**config.mk**
```make
export PLATFORM = ihp-sg13g2
export DESIGN_NAME = bit_serial_sub
export DESIGN_NICKNAME = d
export VERILOG_FILES = /design/src/rtl/bit_serial_sub.sv
export SDC_FILE = /design/constraint.sdc
export NUM_CORES = 1
export LEC_CHECK = 0
export BUFFER_PORTS_ARGS = -buffer_cell sg13g2_buf_4
export CORE_MARGIN = 24
export CORE_UTILIZATION = 60
export CTS_BUF_LIST = sg13g2_buf_4 sg13g2_buf_8
export CTS_CLUSTER_SIZE = 7
export DETAILED_ROUTE_END_ITERATION = 7
export GPL_ROUTABILITY_DRIVEN = 0
export PLACE_DENSITY = 0.89
export SLEW_MARGIN = 30
export SYNTH_ARGS = -nofsm -noshare
export SYNTH_HDL_FRONTEND = slang
export SYNTH_SLANG_ARGS = --single-unit
export TNS_END_PERCENT = 1
```
**constraint.sdc**
```tcl
create_clock -name clk -period 2.2 [get_ports clk]
set_input_delay 0.11 -clock clk [delete_from_list [all_inputs] [get_ports clk]]
set_output_delay 0.11 -clock clk [all_outputs]
set_load 0.01 [all_outputs]
```
**src/rtl/bit_serial_sub.sv**
```systemverilog
// Bit-serial WIDTH-bit subtractor: a - b - bin, LSB first, one full-subtractor step per clock.
// Optional signed-overflow output ovf when the macro SUB_OVF_EN is defined.
module bit_serial_sub #(
  parameter int WIDTH = 8
) (
  input  logic             clk,
  input  logic             rst,
  input  logic             start,
  input  logic [WIDTH-1:0] a,
  input  logic [WIDTH-1:0] b,
  input  logic             bin,
  output logic             busy,
  output logic             done,
  output logic [WIDTH-1:0] diff,
  output logic             bout
`ifdef SUB_OVF_EN
  ,
  output logic             ovf
`endif
);

  localparam int CNT_W = $clog2(WIDTH);
  localparam logic [CNT_W-1:0] CNT_LAST = CNT_W'(WIDTH - 1);

  typedef enum logic [1:0] {
    S_IDLE  = 2'd0,
    S_SHIFT = 2'd1,
    S_DONE  = 2'd2
  } state_t;

  // Full-subtractor cell; returns {borrow_out, difference}.
  function automatic logic [1:0] full_sub(input logic ai, input logic bi, input logic br);
    logic d;
    logic bo;
    d  = ai ^ bi ^ br;
    bo = (~ai & bi) | (~(ai ^ bi) & br);
    return {bo, d};
  endfunction

  state_t           state_r;
  state_t           next_state_s;
  logic             load_s;
  logic             step_s;
  logic             last_s;
  logic             d_s;
  logic             bo_s;
  logic [WIDTH-1:0] a_r;
  logic [WIDTH-1:0] b_r;
  logic             br_r;
  logic [CNT_W-1:0] cnt_r;
  logic             busy_r;
  logic             done_r;
  logic [WIDTH-1:0] diff_r;
  logic             bout_r;

  assign {bo_s, d_s} = full_sub(a_r[0], b_r[0], br_r);

  // State register.
  always_ff @(posedge clk or posedge rst) begin
    if (rst) begin
      state_r <= S_IDLE;
    end else begin
      state_r <= next_state_s;
    end
  end

  // Next-state and datapath control decode.
  always_comb begin
    next_state_s = state_r;
    load_s       = 1'b0;
    step_s       = 1'b0;
    last_s       = 1'b0;
    case (state_r)
      S_IDLE: begin
        if (start) begin
          load_s       = 1'b1;
          next_state_s = S_SHIFT;
        end else begin
          next_state_s = S_IDLE;
        end
      end
      S_SHIFT: begin
        step_s = 1'b1;
        if (cnt_r == CNT_LAST) begin
          last_s       = 1'b1;
          next_state_s = S_DONE;
        end else begin
          next_state_s = S_SHIFT;
        end
      end
      S_DONE: begin
        next_state_s = S_IDLE;
      end
      default: begin
        next_state_s = S_IDLE;
      end
    endcase
  end

  // Datapath and registered outputs. The minuend register doubles as the result
  // register: each difference bit enters at the MSB as the consumed LSB leaves.
  always_ff @(posedge clk or posedge rst) begin
    if (rst) begin
      a_r    <= '0;
      b_r    <= '0;
      br_r   <= 1'b0;
      cnt_r  <= '0;
      busy_r <= 1'b0;
      done_r <= 1'b0;
      diff_r <= '0;
      bout_r <= 1'b0;
    end else begin
      if (load_s) begin
        a_r   <= a;
        b_r   <= b;
        br_r  <= bin;
        cnt_r <= '0;
      end else if (step_s) begin
        a_r   <= {d_s, a_r[WIDTH-1:1]};
        b_r   <= b_r >> 1;
        br_r  <= bo_s;
        cnt_r <= cnt_r + CNT_W'(1);
        if (last_s) begin
          diff_r <= {d_s, a_r[WIDTH-1:1]};
          bout_r <= bo_s;
        end
      end
      busy_r <= (next_state_s != S_IDLE);
      done_r <= (next_state_s == S_DONE);
    end
  end

`ifdef SUB_OVF_EN
  logic ovf_r;

  // Signed overflow: borrow into the MSB differs from borrow out of it.
  always_ff @(posedge clk or posedge rst) begin
    if (rst) begin
      ovf_r <= 1'b0;
    end else if (step_s && last_s) begin
      ovf_r <= br_r ^ bo_s;
    end
  end

  assign ovf = ovf_r;
`endif

  assign busy = busy_r;
  assign done = done_r;
  assign diff = diff_r;
  assign bout = bout_r;

endmodule
```
**ihp-sg13g2_excerpts/config.mk**
```make
# Excerpt of ihp-sg13g2/config.mk
# A value set with ?= is a default, which the design's own settings replace.
export DONT_USE_CELLS += \
sg13g2_lgcp_1 \
sg13g2_sighold \
sg13g2_slgcp_1 \
sg13g2_dfrbp_2
export IO_PLACER_V ?= Metal2
export IO_PLACER_H ?= Metal3
export MIN_ROUTING_LAYER    ?= Metal2
export MAX_ROUTING_LAYER    ?= Metal5
```
**ihp-sg13g2_excerpts/tech.lef**
```lef
# Excerpt of ihp-sg13g2/lef/sg13g2_tech.lef
LAYER Metal2
  TYPE ROUTING ;
  DIRECTION VERTICAL ;
  PITCH 0.48 ;
  WIDTH 0.20 ;
END Metal2
LAYER Metal3
  TYPE ROUTING ;
  DIRECTION HORIZONTAL ;
  PITCH 0.42 ;
  WIDTH 0.20 ;
END Metal3
LAYER Metal4
  TYPE ROUTING ;
  DIRECTION VERTICAL ;
  PITCH 0.48 ;
  WIDTH 0.20 ;
END Metal4
LAYER Metal5
  TYPE ROUTING ;
  DIRECTION HORIZONTAL ;
  PITCH 0.42 ;
  WIDTH 0.20 ;
END Metal5
# Excerpt of ihp-sg13g2/lef/sg13g2_stdcell.lef
SITE CoreSite
  CLASS CORE ;
  SIZE 0.48 BY 3.78 ;
END CoreSite
```
**ihp-sg13g2_excerpts/setRC.tcl**
```tcl
# Excerpt of ihp-sg13g2/setRC.tcl
# kohm/um and pF/um, for estimates until the routed wires are extracted.
set_layer_rc -layer Metal2 -resistance 2.53519E-03 -capacitance 1.69121E-04
set_layer_rc -layer Metal3 -resistance 1.54329E-03 -capacitance 1.82832E-04
set_layer_rc -layer Metal4 -resistance 6.31424E-04 -capacitance 1.66454E-04
set_layer_rc -layer Metal5 -resistance 6.84051E-04 -capacitance 8.57431E-05
set_wire_rc -signal -resistance 2.07259E-03 -capacitance 1.73072E-04
set_wire_rc -clock -resistance 2.48603E-03 -capacitance 1.44812E-04
```
**ihp-sg13g2_excerpts/cells.lib**
```liberty
/* Excerpt of the cell library that the flow read, with its values unchanged. It holds, for a
   selection of cell families, the type with the most instances after synthesis of the first run.
   Some cells of the worst setup path after layout of the first run are included. Some of that
   path's arcs have their delay table, with only the index points near the path's slews and loads.
   Where several tables fit an arc's edges, the slowest sets its delay; tables that set no delay on
   this path are left out. Everything else is left out. */
/* ihp-sg13g2/lib/sg13g2_stdcell_typ_1p20V_25C.lib */
library (sg13g2_stdcell_typ_1p20V_25C) {
  delay_model : table_lookup;
  capacitive_load_unit (1,pf);
  leakage_power_unit : "1pW";
  time_unit : "1ns";
  voltage_unit : "1V";
  input_threshold_pct_fall : 50;
  input_threshold_pct_rise : 50;
  nom_temperature : 25;
  nom_voltage : 1.2;
  output_threshold_pct_fall : 50;
  output_threshold_pct_rise : 50;
  slew_lower_threshold_pct_fall : 20;
  slew_lower_threshold_pct_rise : 20;
  slew_upper_threshold_pct_fall : 80;
  slew_upper_threshold_pct_rise : 80;
  operating_conditions (sg13g2_stdcell_typ_1p20V_25C) {
    process : 1;
    temperature : 25;
    voltage : 1.2;
  }
  lu_table_template (TIMING_DELAY_7x7ds1) {
    variable_1 : input_net_transition;
    variable_2 : total_output_net_capacitance;
  }
  cell (sg13g2_a22oi_1) {
    area : 10.8486;
    cell_leakage_power : 138.865;
    pin (Y) {
      direction : "output";
      function : "!((A1*A2)+(B1*B2))";
    }
    pin (A1) {
      direction : "input";
      capacitance : 0.00310361;
    }
    pin (A2) {
      direction : "input";
      capacitance : 0.00309569;
    }
    pin (B1) {
      direction : "input";
      capacitance : 0.00303787;
    }
    pin (B2) {
      direction : "input";
      capacitance : 0.00301539;
    }
  }
  cell (sg13g2_buf_1) {
    area : 7.2576;
    pin (X) {
      direction : "output";
      function : "A";
      timing () {
        related_pin : "A";
        timing_sense : positive_unate;
        timing_type : combinational;
        cell_fall (TIMING_DELAY_7x7ds1) {
          index_1 ("0.0186, 0.0966, 0.174");
          index_2 ("0.0234, 0.039, 0.0648");
          values ( \
            "0.107891, 0.142774, 0.200168", \
            "0.142136, 0.177085, 0.234525", \
            "0.163464, 0.198522, 0.256115" \
          );
        }
      }
    }
    pin (A) {
      direction : "input";
      capacitance : 0.00226339;
    }
  }
  cell (sg13g2_dfrbpq_1) {
    area : 48.9888;
    cell_leakage_power : 510.516;
    pin (Q) {
      direction : "output";
      function : "IQ";
      timing () {
        related_pin : "CLK";
        timing_sense : non_unate;
        timing_type : rising_edge;
        cell_rise (TIMING_DELAY_7x7ds1) {
          index_1 ("0.0186, 0.0966, 0.174");
          index_2 ("0.0234, 0.039");
          values ( \
            "0.221556, 0.264872", \
            "0.259702, 0.303134", \
            "0.28525, 0.328671" \
          );
        }
      }
    }
    pin (CLK) {
      direction : "input";
      capacitance : 0.00276968;
    }
    pin (D) {
      direction : "input";
      capacitance : 0.00141962;
    }
    pin (RESET_B) {
      direction : "input";
      capacitance : 0.00508666;
    }
    ff (IQ,IQN) {
      clear : "RESET_B'";
      clocked_on : "CLK";
      next_state : "D";
    }
  }
  cell (sg13g2_inv_1) {
    area : 5.4432;
    cell_leakage_power : 63.0032;
    pin (Y) {
      direction : "output";
      function : "!(A)";
    }
    pin (A) {
      direction : "input";
      capacitance : 0.00286745;
    }
  }
  cell (sg13g2_mux2_1) {
    area : 18.144;
    cell_leakage_power : 246.339;
    pin (X) {
      direction : "output";
      function : "(!S*A0)+(S*A1)";
      timing () {
        related_pin : "S";
        timing_sense : negative_unate;
        timing_type : combinational;
        when : "(A0 * !A1)";
        cell_rise (TIMING_DELAY_7x7ds1) {
          index_1 ("0.0186, 0.0966, 0.174");
          index_2 ("0.001, 0.0234, 0.039");
          values ( \
            "0.115562, 0.184804, 0.228487", \
            "0.148863, 0.218209, 0.261906", \
            "0.169573, 0.238893, 0.282511" \
          );
        }
      }
    }
    pin (A0) {
      direction : "input";
      capacitance : 0.00278055;
    }
    pin (A1) {
      direction : "input";
      capacitance : 0.00288461;
    }
    pin (S) {
      direction : "input";
      capacitance : 0.00505031;
    }
  }
  cell (sg13g2_nand2b_1) {
    area : 9.072;
    pin (Y) {
      direction : "output";
      function : "!(!A_N*B)";
      timing () {
        related_pin : "A_N";
        timing_sense : positive_unate;
        timing_type : combinational;
        cell_fall (TIMING_DELAY_7x7ds1) {
          index_1 ("0.0966, 0.174, 0.3294");
          index_2 ("0.0234, 0.039, 0.0648");
          values ( \
            "0.191487, 0.25572, 0.361616", \
            "0.211766, 0.276001, 0.381948", \
            "0.240671, 0.305152, 0.411212" \
          );
        }
      }
    }
    pin (A_N) {
      direction : "input";
      capacitance : 0.00224218;
    }
    pin (B) {
      direction : "input";
      capacitance : 0.00302537;
    }
  }
  cell (sg13g2_nand4_1) {
    area : 10.8864;
    pin (Y) {
      direction : "output";
      function : "!(A*B*C*D)";
      timing () {
        related_pin : "D";
        timing_sense : negative_unate;
        timing_type : combinational;
        cell_fall (TIMING_DELAY_7x7ds1) {
          index_1 ("0.0966, 0.174, 0.3294");
          index_2 ("0.001, 0.0234, 0.039");
          values ( \
            "0.108794, 0.289985, 0.412895", \
            "0.1265, 0.313436, 0.436884", \
            "0.15249, 0.354015, 0.480567" \
          );
        }
      }
    }
    pin (A) {
      direction : "input";
      capacitance : 0.00287103;
    }
    pin (B) {
      direction : "input";
      capacitance : 0.00301034;
    }
    pin (C) {
      direction : "input";
      capacitance : 0.00302907;
    }
    pin (D) {
      direction : "input";
      capacitance : 0.00299934;
    }
  }
  cell (sg13g2_o21ai_1) {
    area : 9.072;
    cell_leakage_power : 126.64;
    pin (Y) {
      direction : "output";
      function : "!((A1+A2)*B1)";
    }
    pin (A1) {
      direction : "input";
      capacitance : 0.00337155;
    }
    pin (A2) {
      direction : "input";
      capacitance : 0.0033406;
    }
    pin (B1) {
      direction : "input";
      capacitance : 0.00320963;
    }
  }
}
```
# The excerpt's cells in the synthesized netlist of the first run
# cell count total_area_um2
set synth_cell_usage {}
lappend synth_cell_usage {o21ai_1 35 317.5}
lappend synth_cell_usage {dfrbpq_1 32 1567.6}
lappend synth_cell_usage {a22oi_1 16 173.6}
lappend synth_cell_usage {mux2_1 10 181.4}
lappend synth_cell_usage {inv_1 10 54.4}
lappend synth_cell_usage {buf_1 6 43.5}
lappend synth_cell_usage {nand2b_1 3 27.2}
lappend synth_cell_usage {nand4_1 1 10.9}
lappend synth_cell_usage {{other types (13)} 21 223.2}
lappend synth_cell_usage {total 134 2599.4}

# Slew, load and delay along the final worst setup path of the first run
# With extracted wires. A load is pins plus wire; the timer also models wire resistance, so a delay can differ from the table's value at that load.
dict set report layout_path_start {
  path_kind {register -> register}
  launch_clk_at_ns 0.2161
}
# cell pins edge_in_out input_wire_delay_ns input_slew_ns fanout load_cap_pF cell_delay_ns out_arrival_ns
set layout_path_arcs {}
lappend layout_path_arcs {dfrbpq_1 {CLK -> Q} {rise -> rise} 0.0000 0.0374 8 0.0319 0.2542 0.4703}
lappend layout_path_arcs {nand4_1 {D -> Y} {rise -> fall} 0.0001 0.1347 4 0.0173 0.2510 0.7214}
lappend layout_path_arcs {nand2b_1 {A_N -> Y} {fall -> fall} 0.0002 0.2192 5 0.0269 0.2346 0.9562}
lappend layout_path_arcs {buf_1 {A -> X} {fall -> fall} 0.0001 0.1651 6 0.0331 0.1826 1.1389}
lappend layout_path_arcs {mux2_1 {S -> X} {fall -> rise} 0.0004 0.1090 1 0.0048 0.1638 1.3031}
dict set report layout_capture {
  arrival_ns 1.3031
  required_ns 2.2970
  slack_ns 0.9938
}

==> impl_metrics.csv, run 1 <==
group,metric,value,unit
route,wl_metal2,2740,µm
cts,ctsResizeCount,0,
critical_path,required,2.30,ns
synthesis,yosysTopAreaCellShare,60.3,%
global_route,overflow,0,
placed_design,hpwlAfterDp,3920,µm
final_layout,num-fill-cells,139,
pwr,power_density,661,nW/µm²
route,drt-initial-drc-count,144,
pwr,total_power,0.00211,W
synthesis,syn_area_per_cell,19.4,µm²
final_layout,area_delta_synth_final,22.5,%
route,num_vias,1206,
timing,slew_headroom,86.7,%
timing,fin_crit,1.21,ns
route,wire_per_inst,29.3,µm
cts,cts_sinks,32,
die,start_util,65.4,%
timing,drv_slew,0,
critical_path,r2r_start,"state_r[0]",
die,die_h,114,µm
global_route,grt_use_total,6.00,%
hold_path,min-delay-path-class,"in2reg",
timing,worst_pin_slew,0.334,ns
hold_path,holdCritStartpoint,"b[7]",
timing,fin_setup_tns,0,ns
route,firstDrtPassIters,4,
cts,cts_buffer_depth,2,
timing,fmax,829,MHz
global_route,grt_pass1_wl,8120,µm
route,via_per_inst,6.78,
status,status,"complete, no violations",
pwr,irDropWorstVdd,4.25,mV
cts,htree_num_levels,3,
route,wl_metal4,316,µm
global_route,grt_max_degree,9,
die,fp-row-count,16,
timing,drv_fanout,0,
critical_path,endpoint_kind,"flop",
run,cap_viol_max_count,0,
cts,clk_latency,0.22,ns
timing,fin_skew,0.00487,ns
cts,clk_pin_slew,0.04,ns
die,coreArea,3980,µm²
route,drt_wl_total,5210,µm
die,num_io_pins,31,
final_layout,drive_gt1_share,21.9,%
critical_path,worstSetupStartpointType,"flop",
route,route.detailed.drc,0,
timing,period_share,54.8,%
synthesis,synth_area_leaders,"dfrbpq_1 (60%), o21ai_1 (12%), mux2_1 (7.0%)",
synthesis,synth_top_area_cell,"dfrbpq_1",
route,antenna_left,0,
global_route,grt_pass1_vias,1224,
cts,post-cts-setup-buffers,0,
global_route,antenna_found_initial,0,
cts,cts-root-buf,"buf_4",
cts,cts_tree,"built",
synthesis,yosysUniqueCellTypes,21,
timing,hold_viol_final,0,
die,dieWidth,114,µm
synthesis,yosysWarnings,1,
timing,setup_viol_count_final,0,
die,die_area,13000,µm²
synthesis,syn-num-nets,154,
critical_path,crit_arrival,1.30,ns
synthesis,synth_seq_cells,32,
pwr,power_leakage,77.0,nW
synthesis,syn_inst,134,
final_layout,antenna_cells,0,
placed_design,port_buffers,30,
route,routed-wl-metal3,2160,µm
cts,numCtsBuffers,9,
die,well_tap_count,0,
critical_path,path_class,"reg2reg",
critical_path,crit_path_start,"state_r[0]",
cts,ctsHoldBuffers,0,
timing,rsz0062_at_grt,"false",
synthesis,yosysSeqAreaShare,60.3,%
critical_path,crit_path_max_fanout,8,
synthesis,syn_area,2600,µm²
final_layout,nNetsFinal,200,
==> critical path, cell delays in order, from the launching register on <==
cell,delay [ns]
dfrbpq_1,0.25
nand4_1,0.25
nand2b_1,0.23
buf_1,0.18
mux2_1,0.16
==> registers in the layout, indices dropped and copies added (netlist names) <==
| register | flops |
|---|---|
| cnt_r | 3 |
| busy | 1 |
| state_r | 1 |
| br_r | 1 |
| a_r | 8 |
| done | 1 |
| b_r | 8 |
| bout | 1 |
| diff | 8 |
==> stage by stage <==
step	area, µm²	util [%]	setup slack [ns]	std cells	hold slack, ns
finish	3190	80.1	0.994	178	0.0714
detailed placement	3060	76.8	1.03	169	0.288
global placement	3060	76.8	1.11	169	0.284
CTS	3190	80.1	1.01	178	0.0668
global route	3190	80.1	0.898	178	0.0668
floorplan	2600	-	1.33	134	0.213
==> power by group <==
part / switching, W / internal, W / total [W]
sequential: 0.000130 / 0.00114 / 0.00127
combinational: 0.000270 / 0.000293 / 0.000562
clock: 0.000124 / 0.000149 / 0.000273
==> layout by cell type, fill, tap and decap left out, drive strengths merged, types with 3 or more instances in the layout <==
cell / instances
buf: 53
nor2b: 4
mux2: 10
o21ai: 35
dfrbpq: 32
nand2b: 3
inv: 10
a22oi: 16
==> cell families after synthesis <==
group / after synthesis / share of synthesized area (%)
buf+inv: 19 / 5.23
xor+xnor: 2 / 1.12
mux: 10 / 6.98
compound gates: 54 / 20.4
simple gates: 17 / 6.00
flops: 32 / 60.3
==> final cells by class <==
| class | count | area, µm² | area share [%] |
|---|---|---|---|
| Multi-Input combinational cell | 83 | 896 | 28.1 |
| Clock buffer | 9 | 131 | 4.10 |
| Sequential cell | 32 | 1570 | 49.2 |
| Inverter | 10 | 54.4 | 1.71 |
| Timing Repair Buffer | 44 | 537 | 16.9 |
==> cells in the mapped netlist <==
master and count:
dfrbpq_1 32, mux2_1 10, nand3_1 1, xor2_1 1
buf_4 2, nand4_1 1, inv_1 10, buf_2 1
o21ai_1 35, nor2_1 1, nand2b_1 3, a221oi_1 2
or2_1 2, nor2b_1 4, and2_1 2, xnor2_1 1
nor4_1 2, a22oi_1 16, a21oi_1 1, buf_1 6
nand2_1 1
==> routing by layer <==
metal	global-route usage (%)	part of all wire, %	vias to the layer above
Metal4	0.373	6.1	0
Metal2	15.4	53	545
Metal5	0	0	-
Metal1	-	-	601
Metal3	9.02	41	60
==> worst paths after layout <==
path	to	slack, ns	cells past startpoint
setup / recovery	diff[4]	0.99	4
hold / removal	b_r[7]	0.07	3
setup reg to reg	diff[4]	0.99	4
hold reg to reg	b_r[5]	0.30	2
max in group asynchronous	a_r[4]	1.43	4
min in group asynchronous	cnt_r[1]	0.25	2
No activity file was read; power rests on OpenSTA's default activity.
==> run 2, diff against run 1 <==
--- a/config.mk
+++ b/config.mk
@@ -5,14 +5,15 @@
 export SDC_FILE = /design/constraint.sdc
 export NUM_CORES = 1
 export LEC_CHECK = 0
+export ABC_AREA = 1
 export BUFFER_PORTS_ARGS = -buffer_cell sg13g2_buf_4
 export CORE_MARGIN = 24
-export CORE_UTILIZATION = 60
+export CORE_UTILIZATION = 50
 export CTS_BUF_LIST = sg13g2_buf_4 sg13g2_buf_8
 export CTS_CLUSTER_SIZE = 7
 export DETAILED_ROUTE_END_ITERATION = 7
 export GPL_ROUTABILITY_DRIVEN = 0
-export PLACE_DENSITY = 0.89
+export PLACE_DENSITY = 0.78
 export SLEW_MARGIN = 30
 export SYNTH_ARGS = -nofsm -noshare
 export SYNTH_HDL_FRONTEND = slang
==> constraint.sdc (replaced) <==
create_clock -name clk -period 1 [get_ports clk]
set_input_delay 0.05 -clock clk [delete_from_list [all_inputs] [get_ports clk]]
set_output_delay 0.05 -clock clk [all_outputs]
set_load 0.01 [all_outputs]
==> run 2 against run 1 <==
Area after synthesis rose by 3.1%. Global-route usage shrank 0.71 points. Power is 130% higher. Die area grew 13%. Sequential cell count unchanged. Clock skew is essentially flat. Maximum frequency increased by 35%. Combinational power increased by 150%. Sequential share of layout area is 2.0 points lower. Via count is 1.5% higher.
==> impl_metrics.csv, run 2 <==
group,metric,value,unit
status,status,"complete, no violations",
critical_path,crit_arrival,0.98,ns
synthesis,yosysWarnings,1,
timing,fin_setup_tns,0,ns
route,route.detailed.drc,0,
die,die_h,121,µm
hold_path,min-delay-path-class,"in2reg",
final_layout,post-route-cell-area,3320,µm²
global_route,grt_use_total,5.29,%
cts,cts-root-buf,"buf_4",
synthesis,synth_top_area_cell,"dfrbpq_1",
final_layout,num-fill-cells,237,
timing,fmax,1120,MHz
cts,clk_latency,0.22,ns
timing,worst_pin_slew,0.240,ns
synthesis,yosysSeqAreaShare,58.5,%
global_route,grt_pass1_vias,1296,
timing,hold_viol_final,0,
global_route,antenna_found_initial,0,
cts,htree_num_levels,3,
timing,rsz0062_at_grt,"false",
timing,drv_slew,0,
synthesis,syn_area_per_cell,16.0,µm²
critical_path,required,1.09,ns
final_layout,mostFrequentLayoutCells,"o21ai_1 (42), buf_4 (41), nand2_1 (33), dfrbpq_1 (32)",
cts,cts_sinks,32,
placed_design,port_buffers,30,
run,cap_viol_max_count,0,
synthesis,synth_area_leaders,"dfrbpq_1 (58%), o21ai_1 (14%), nand2_1 (8.9%)",
timing,setup_viol_count_final,0,
synthesis,yosysTopAreaCellShare,58.5,%
route,num_vias,1224,
cts,numCtsBuffers,9,
synthesis,syn_inst,168,
route,wire_per_inst,23.0,µm
die,fp-row-count,18,
synthesis,syn-num-nets,188,
route,drt-initial-drc-count,104,
timing,fin_ws,0.106,ns
die,well_tap_count,0,
critical_path,rrSetupSlack,0.11,ns
cts,clk_pin_slew,0.04,ns
final_layout,drive_gt1_share,24.8,%
global_route,grt_pass1_wl,8340,µm
placed_design,place_area,3180,µm²
synthesis,ys.flop_type,"dfrbpq_1",
timing,fin_skew,0.00466,ns
cts,cts_tree,"built",
cts,cts_buffer_depth,2,
synthesis,synth_seq_cells,32,
pwr,power_density,1450,nW/µm²
route,antenna_left,0,
timing,drv_fanout,0,
critical_path,crit_path_max_fanout,8,
timing,period_share,89.4,%
synthesis,yosysUniqueCellTypes,17,
timing,fin_crit,0.894,ns
route,drt_wl_total,5020,µm
pwr,total_power,0.00483,W
critical_path,worstSetupStartpointType,"flop",
critical_path,path_class,"reg2reg",
die,num_io_pins,31,
final_layout,layout_commonest_cell,"o21ai_1",
die,dieWidth,121,µm
die,coreArea,4960,µm²
synthesis,syn_area,2680,µm²
route,firstDrtPassIters,4,
pwr,irDropWorstVdd,12.2,mV
route,via_per_inst,5.61,
timing,slew_headroom,90.4,%
placed_design,hpwlAfterDp,3980,µm
synthesis,synth_common_cells,"o21ai_1 (42), nand2_1 (33), dfrbpq_1 (32), inv_1 (19), nor2_1 (19)",
global_route,grt_max_degree,9,
placed_design,pre_cts_ws,0.0687,ns
global_route,overflow,0,
critical_path,endpoint_kind,"flop",
synthesis,synth.most_common_cell,"o21ai_1",
final_layout,nNetsFinal,240,
final_layout,area_delta_synth_final,24.0,%
final_layout,antenna_cells,0,
die,die_area,14700,µm²
die,start_util,54.0,%
pwr,power_leakage,128,nW
-- run 2: worst paths after layout --
kind | startpoint | end | depth (start not counted)
setup / recovery | done | b_r[3] | 7
hold / removal | a[3] | a_r[3] | 3
setup reg to reg | done | b_r[3] | 7
hold reg to reg | diff[4] | diff[4] | 2
max in group asynchronous | rst | diff[2] | 3
min in group asynchronous | rst | a_r[1] | 2
-- run 2: worst max-delay path, stage by stage, from the launching register on --
cell	delay, ns
dfrbpq_1	0.22
inv_4	0.05
nand2_2	0.06
nand2_2	0.12
inv_4	0.07
buf_1	0.13
nand2_1	0.07
o21ai_1	0.04
-- run 2: logic make-up (layout without fill, tap and decap cells) --
| group | Yosys count | after routing | share of synthesized area [%] |
|---|---|---|---|
| AND/OR/NAND/NOR | 63 | 63 | 18.2 |
| buffers and inverters | 27 | 77 | 7.52 |
| AO/OA/AOI/OAI | 45 | 45 | 15.2 |
| XOR/XNOR | 1 | 1 | 0.542 |
| flip-flops | 32 | 32 | 58.5 |
-- run 2: cell type report --
cell class	count	area (µm²)	area share, %
Inverter	22	132	3.98
Sequential cell	32	1570	47.2
Clock buffer	9	131	3.93
Multi-Input combinational cell	109	911	27.4
Timing Repair Buffer	46	582	17.5
-- run 2: power breakdown --
group	switching (W)	internal [W]
clock	0.000288	0.000328
sequential	0.000244	0.00257
combinational	0.000767	0.000629
-- run 2: per-layer routing --
| metal | global-route usage, % | part of all wire (%) | wire (µm) |
|---|---|---|---|
| Metal4 | 0 | 2.8 | 142 |
| Metal5 | 0 | 0 | 0 |
| Metal3 | 8.69 | 45 | 2260 |
| Metal2 | 13.0 | 52 | 2610 |
-- run 2: what timing repair did --
action                     4_1_cts  5_1_grt
hold buffers                     1        0
resized for setup                0        1
setup buffers                    0        0
hold endpoints to repair         1        0
setup endpoints to repair        0        7
-- run 2: per-stage QoR --
stage               instances  util [%]  hold slack, ns
global placement          208      64.0           0.221
CTS                       218      66.9          0.0325
finish                    218      67.0          0.0412
detailed placement        208      64.0           0.230
global route              218      67.0          0.0242
floorplan                 168         -           0.149
==> run 3, diff against run 2 <==
--- a/config.mk
+++ b/config.mk
@@ -6,6 +6,7 @@
 export NUM_CORES = 1
 export LEC_CHECK = 0
 export ABC_AREA = 1
+export ABC_CLOCK_PERIOD_IN_PS = 1000
 export BUFFER_PORTS_ARGS = -buffer_cell sg13g2_buf_4
 export CORE_MARGIN = 24
 export CORE_UTILIZATION = 50
@@ -14,6 +15,7 @@
 export DETAILED_ROUTE_END_ITERATION = 7
 export GPL_ROUTABILITY_DRIVEN = 0
 export PLACE_DENSITY = 0.78
+export RECOVER_POWER = 25
 export SLEW_MARGIN = 30
 export SYNTH_ARGS = -nofsm -noshare
 export SYNTH_HDL_FRONTEND = slang
==> run 3 against run 2 <==
First-iteration DRC count rose by 16%. Routed wire length fell by 0.24%. Die area did not move. Maximum frequency fell by 0.19%. Count of clock-buffer cells in the layout did not move. Final cell count did not move. Final area did not move. Power barely moved. Critical endpoint is now a_r[5]. Sequential share of layout area did not move.
==> impl_metrics.csv, run 3 (synthesis gave the netlist of run 2 again) <==
group,metric,value,unit
die,fp-row-count,18,
route,wire_per_inst,23.0,µm
route,antenna_left,0,
cts,cts-root-buf,"buf_4",
pwr,power_leakage,128,nW
timing,period_share,89.6,%
timing,drv_fanout,0,
critical_path,crit_arrival,0.98,ns
hold_path,hold_depth,3,
final_layout,mostFrequentLayoutCells,"o21ai_1 (42), buf_4 (40), nand2_1 (33), dfrbpq_1 (32)",
pwr,irDropWorstVdd,12.2,mV
cts,cts_tree,"built",
cts,htree_num_levels,3,
die,num_io_pins,31,
timing,drv_slew,0,
die,die_area,14700,µm²
final_layout,drive_gt1_share,24.3,%
timing,worst_pin_slew,0.238,ns
critical_path,endpoint_kind,"flop",
run,cap_viol_max_count,0,
route,num_vias,1223,
route,drt-initial-drc-count,121,
die,dieWidth,121,µm
route,firstDrtPassIters,4,
global_route,antenna_found_initial,0,
die,coreArea,4960,µm²
timing,fin_setup_tns,0,ns
timing,rsz0062_at_grt,"false",
final_layout,final_util,67.0,%
route,via_per_inst,5.61,
hold_path,min-delay-path-class,"in2reg",
cts,numCtsBuffers,9,
critical_path,path_class,"reg2reg",
final_layout,nNetsFinal,240,
timing,fin_crit,0.896,ns
timing,hold_viol_final,0,
cts,post-cts-setup-buffers,0,
critical_path,crit_path_max_fanout,8,
cts,cts_buffer_depth,2,
hold_path,holdCritStartpoint,"a[3]",
route,routed-wl-metal3,2250,µm
global_route,grt_pass1_wl,8340,µm
cts,clk_pin_slew,0.04,ns
pwr,power_density,1450,nW/µm²
placed_design,hpwlAfterDp,3980,µm
global_route,overflow,0,
critical_path,worstSetupStartpointType,"flop",
route,wl_metal4,142,µm
critical_path,required,1.09,ns
final_layout,layout_commonest_cell,"o21ai_1",
route,wl_metal2,2610,µm
final_layout,antenna_cells,0,
hold_path,min_to,"a_r[3]",
timing,fin_skew,0.00466,ns
die,start_util,54.0,%
global_route,grt_max_degree,9,
critical_path,rrSetupSlack,0.10,ns
global_route,grt_pass1_vias,1296,
critical_path,worst-r2r-cell-count,7,
critical_path,r2r-end,"a_r[5]",
die,die_h,121,µm
cts,clk_latency,0.22,ns
die,well_tap_count,0,
global_route,grt_use_total,5.29,%
cts,cts_sinks,32,
timing,setup_viol_count_final,0,
critical_path,r2r_start,"done",
status,status,"complete, no violations",
timing,slew_headroom,90.5,%
timing,fmax,1120,MHz
route,route.detailed.drc,0,
placed_design,port_buffers,30,
final_layout,area_delta_synth_final,24.0,%
route,drt_wl_total,5010,µm
-- run 3: changes by cell type in the layout (fill, tap and decap cells not counted), sizes merged --
| cell | before | now |
|---|---|---|
| dlygate4sd2 | 0 | 1 |
| buf | 54 | 53 |
-- run 3: cell type report --
| type | instances | area, µm² |
|---|---|---|
| clock buffers | 9 | 131 |
| flip-flops and latches | 32 | 1570 |
| repair buffers | 46 | 582 |
| multi-input cells | 109 | 911 |
| fillers | 237 | 1640 |
| inverters | 22 | 132 |
-- run 3: timing repair --
action | 4_1_cts | 5_1_grt
endpoints found under the setup margin | 0 | 7
hold endpoints to repair | 1 | 0
hold buffers | 1 | 0
resized for setup | 0 | 1
-- run 3: report_power, final --
group / internal [W] / switching, W
logic: 0.000628 / 0.000768
registers: 0.00257 / 0.000244
clock network: 0.000328 / 0.000288
-- run 3: worst max-delay path by stage --
stage | to | startpoint | depth (start not counted)
final | a_r[5] | done | 7
after floorplan | a_r[0] | done | 7
after detailed placement | a_r[5] | done | 7
after global routing | cnt_r[2] | done | 7
after global placement | a_r[2] | done | 7
after CTS | a_r[5] | done | 7
-- run 3: metal layers --
layer,global-route usage (%),up-vias,part of all wire (%)
Metal5,0,-,0
Metal4,0,0,2.8
Metal3,8.69,30,45
Metal2,13.0,529,52
Metal1,-,664,-
-- run 3: metrics by stage --
step | hold WS [ns] | instances | power (W) | worst slack, ns | cell area (µm²)
finish | 0.0415 | 218 | 0.00483 | 0.104 | 3320
global route | 0.0242 | 218 | 0.00515 | 0.00367 | 3320
CTS | 0.0325 | 218 | 0.00486 | 0.0514 | 3320
detailed placement | 0.230 | 208 | 0.00423 | 0.0687 | 3180
global placement | 0.221 | 208 | 0.00415 | 0.118 | 3180
floorplan | 0.149 | 168 | 0.00365 | 0.173 | 2680
-- run 3: critical path, cell delays in order (launching register included) --
cell	delay [ns]
dfrbpq_1	0.22
inv_4	0.05
nand2_2	0.06
nand2_2	0.12
inv_4	0.07
buf_2	0.12
nand2_1	0.07
o21ai_1	0.05
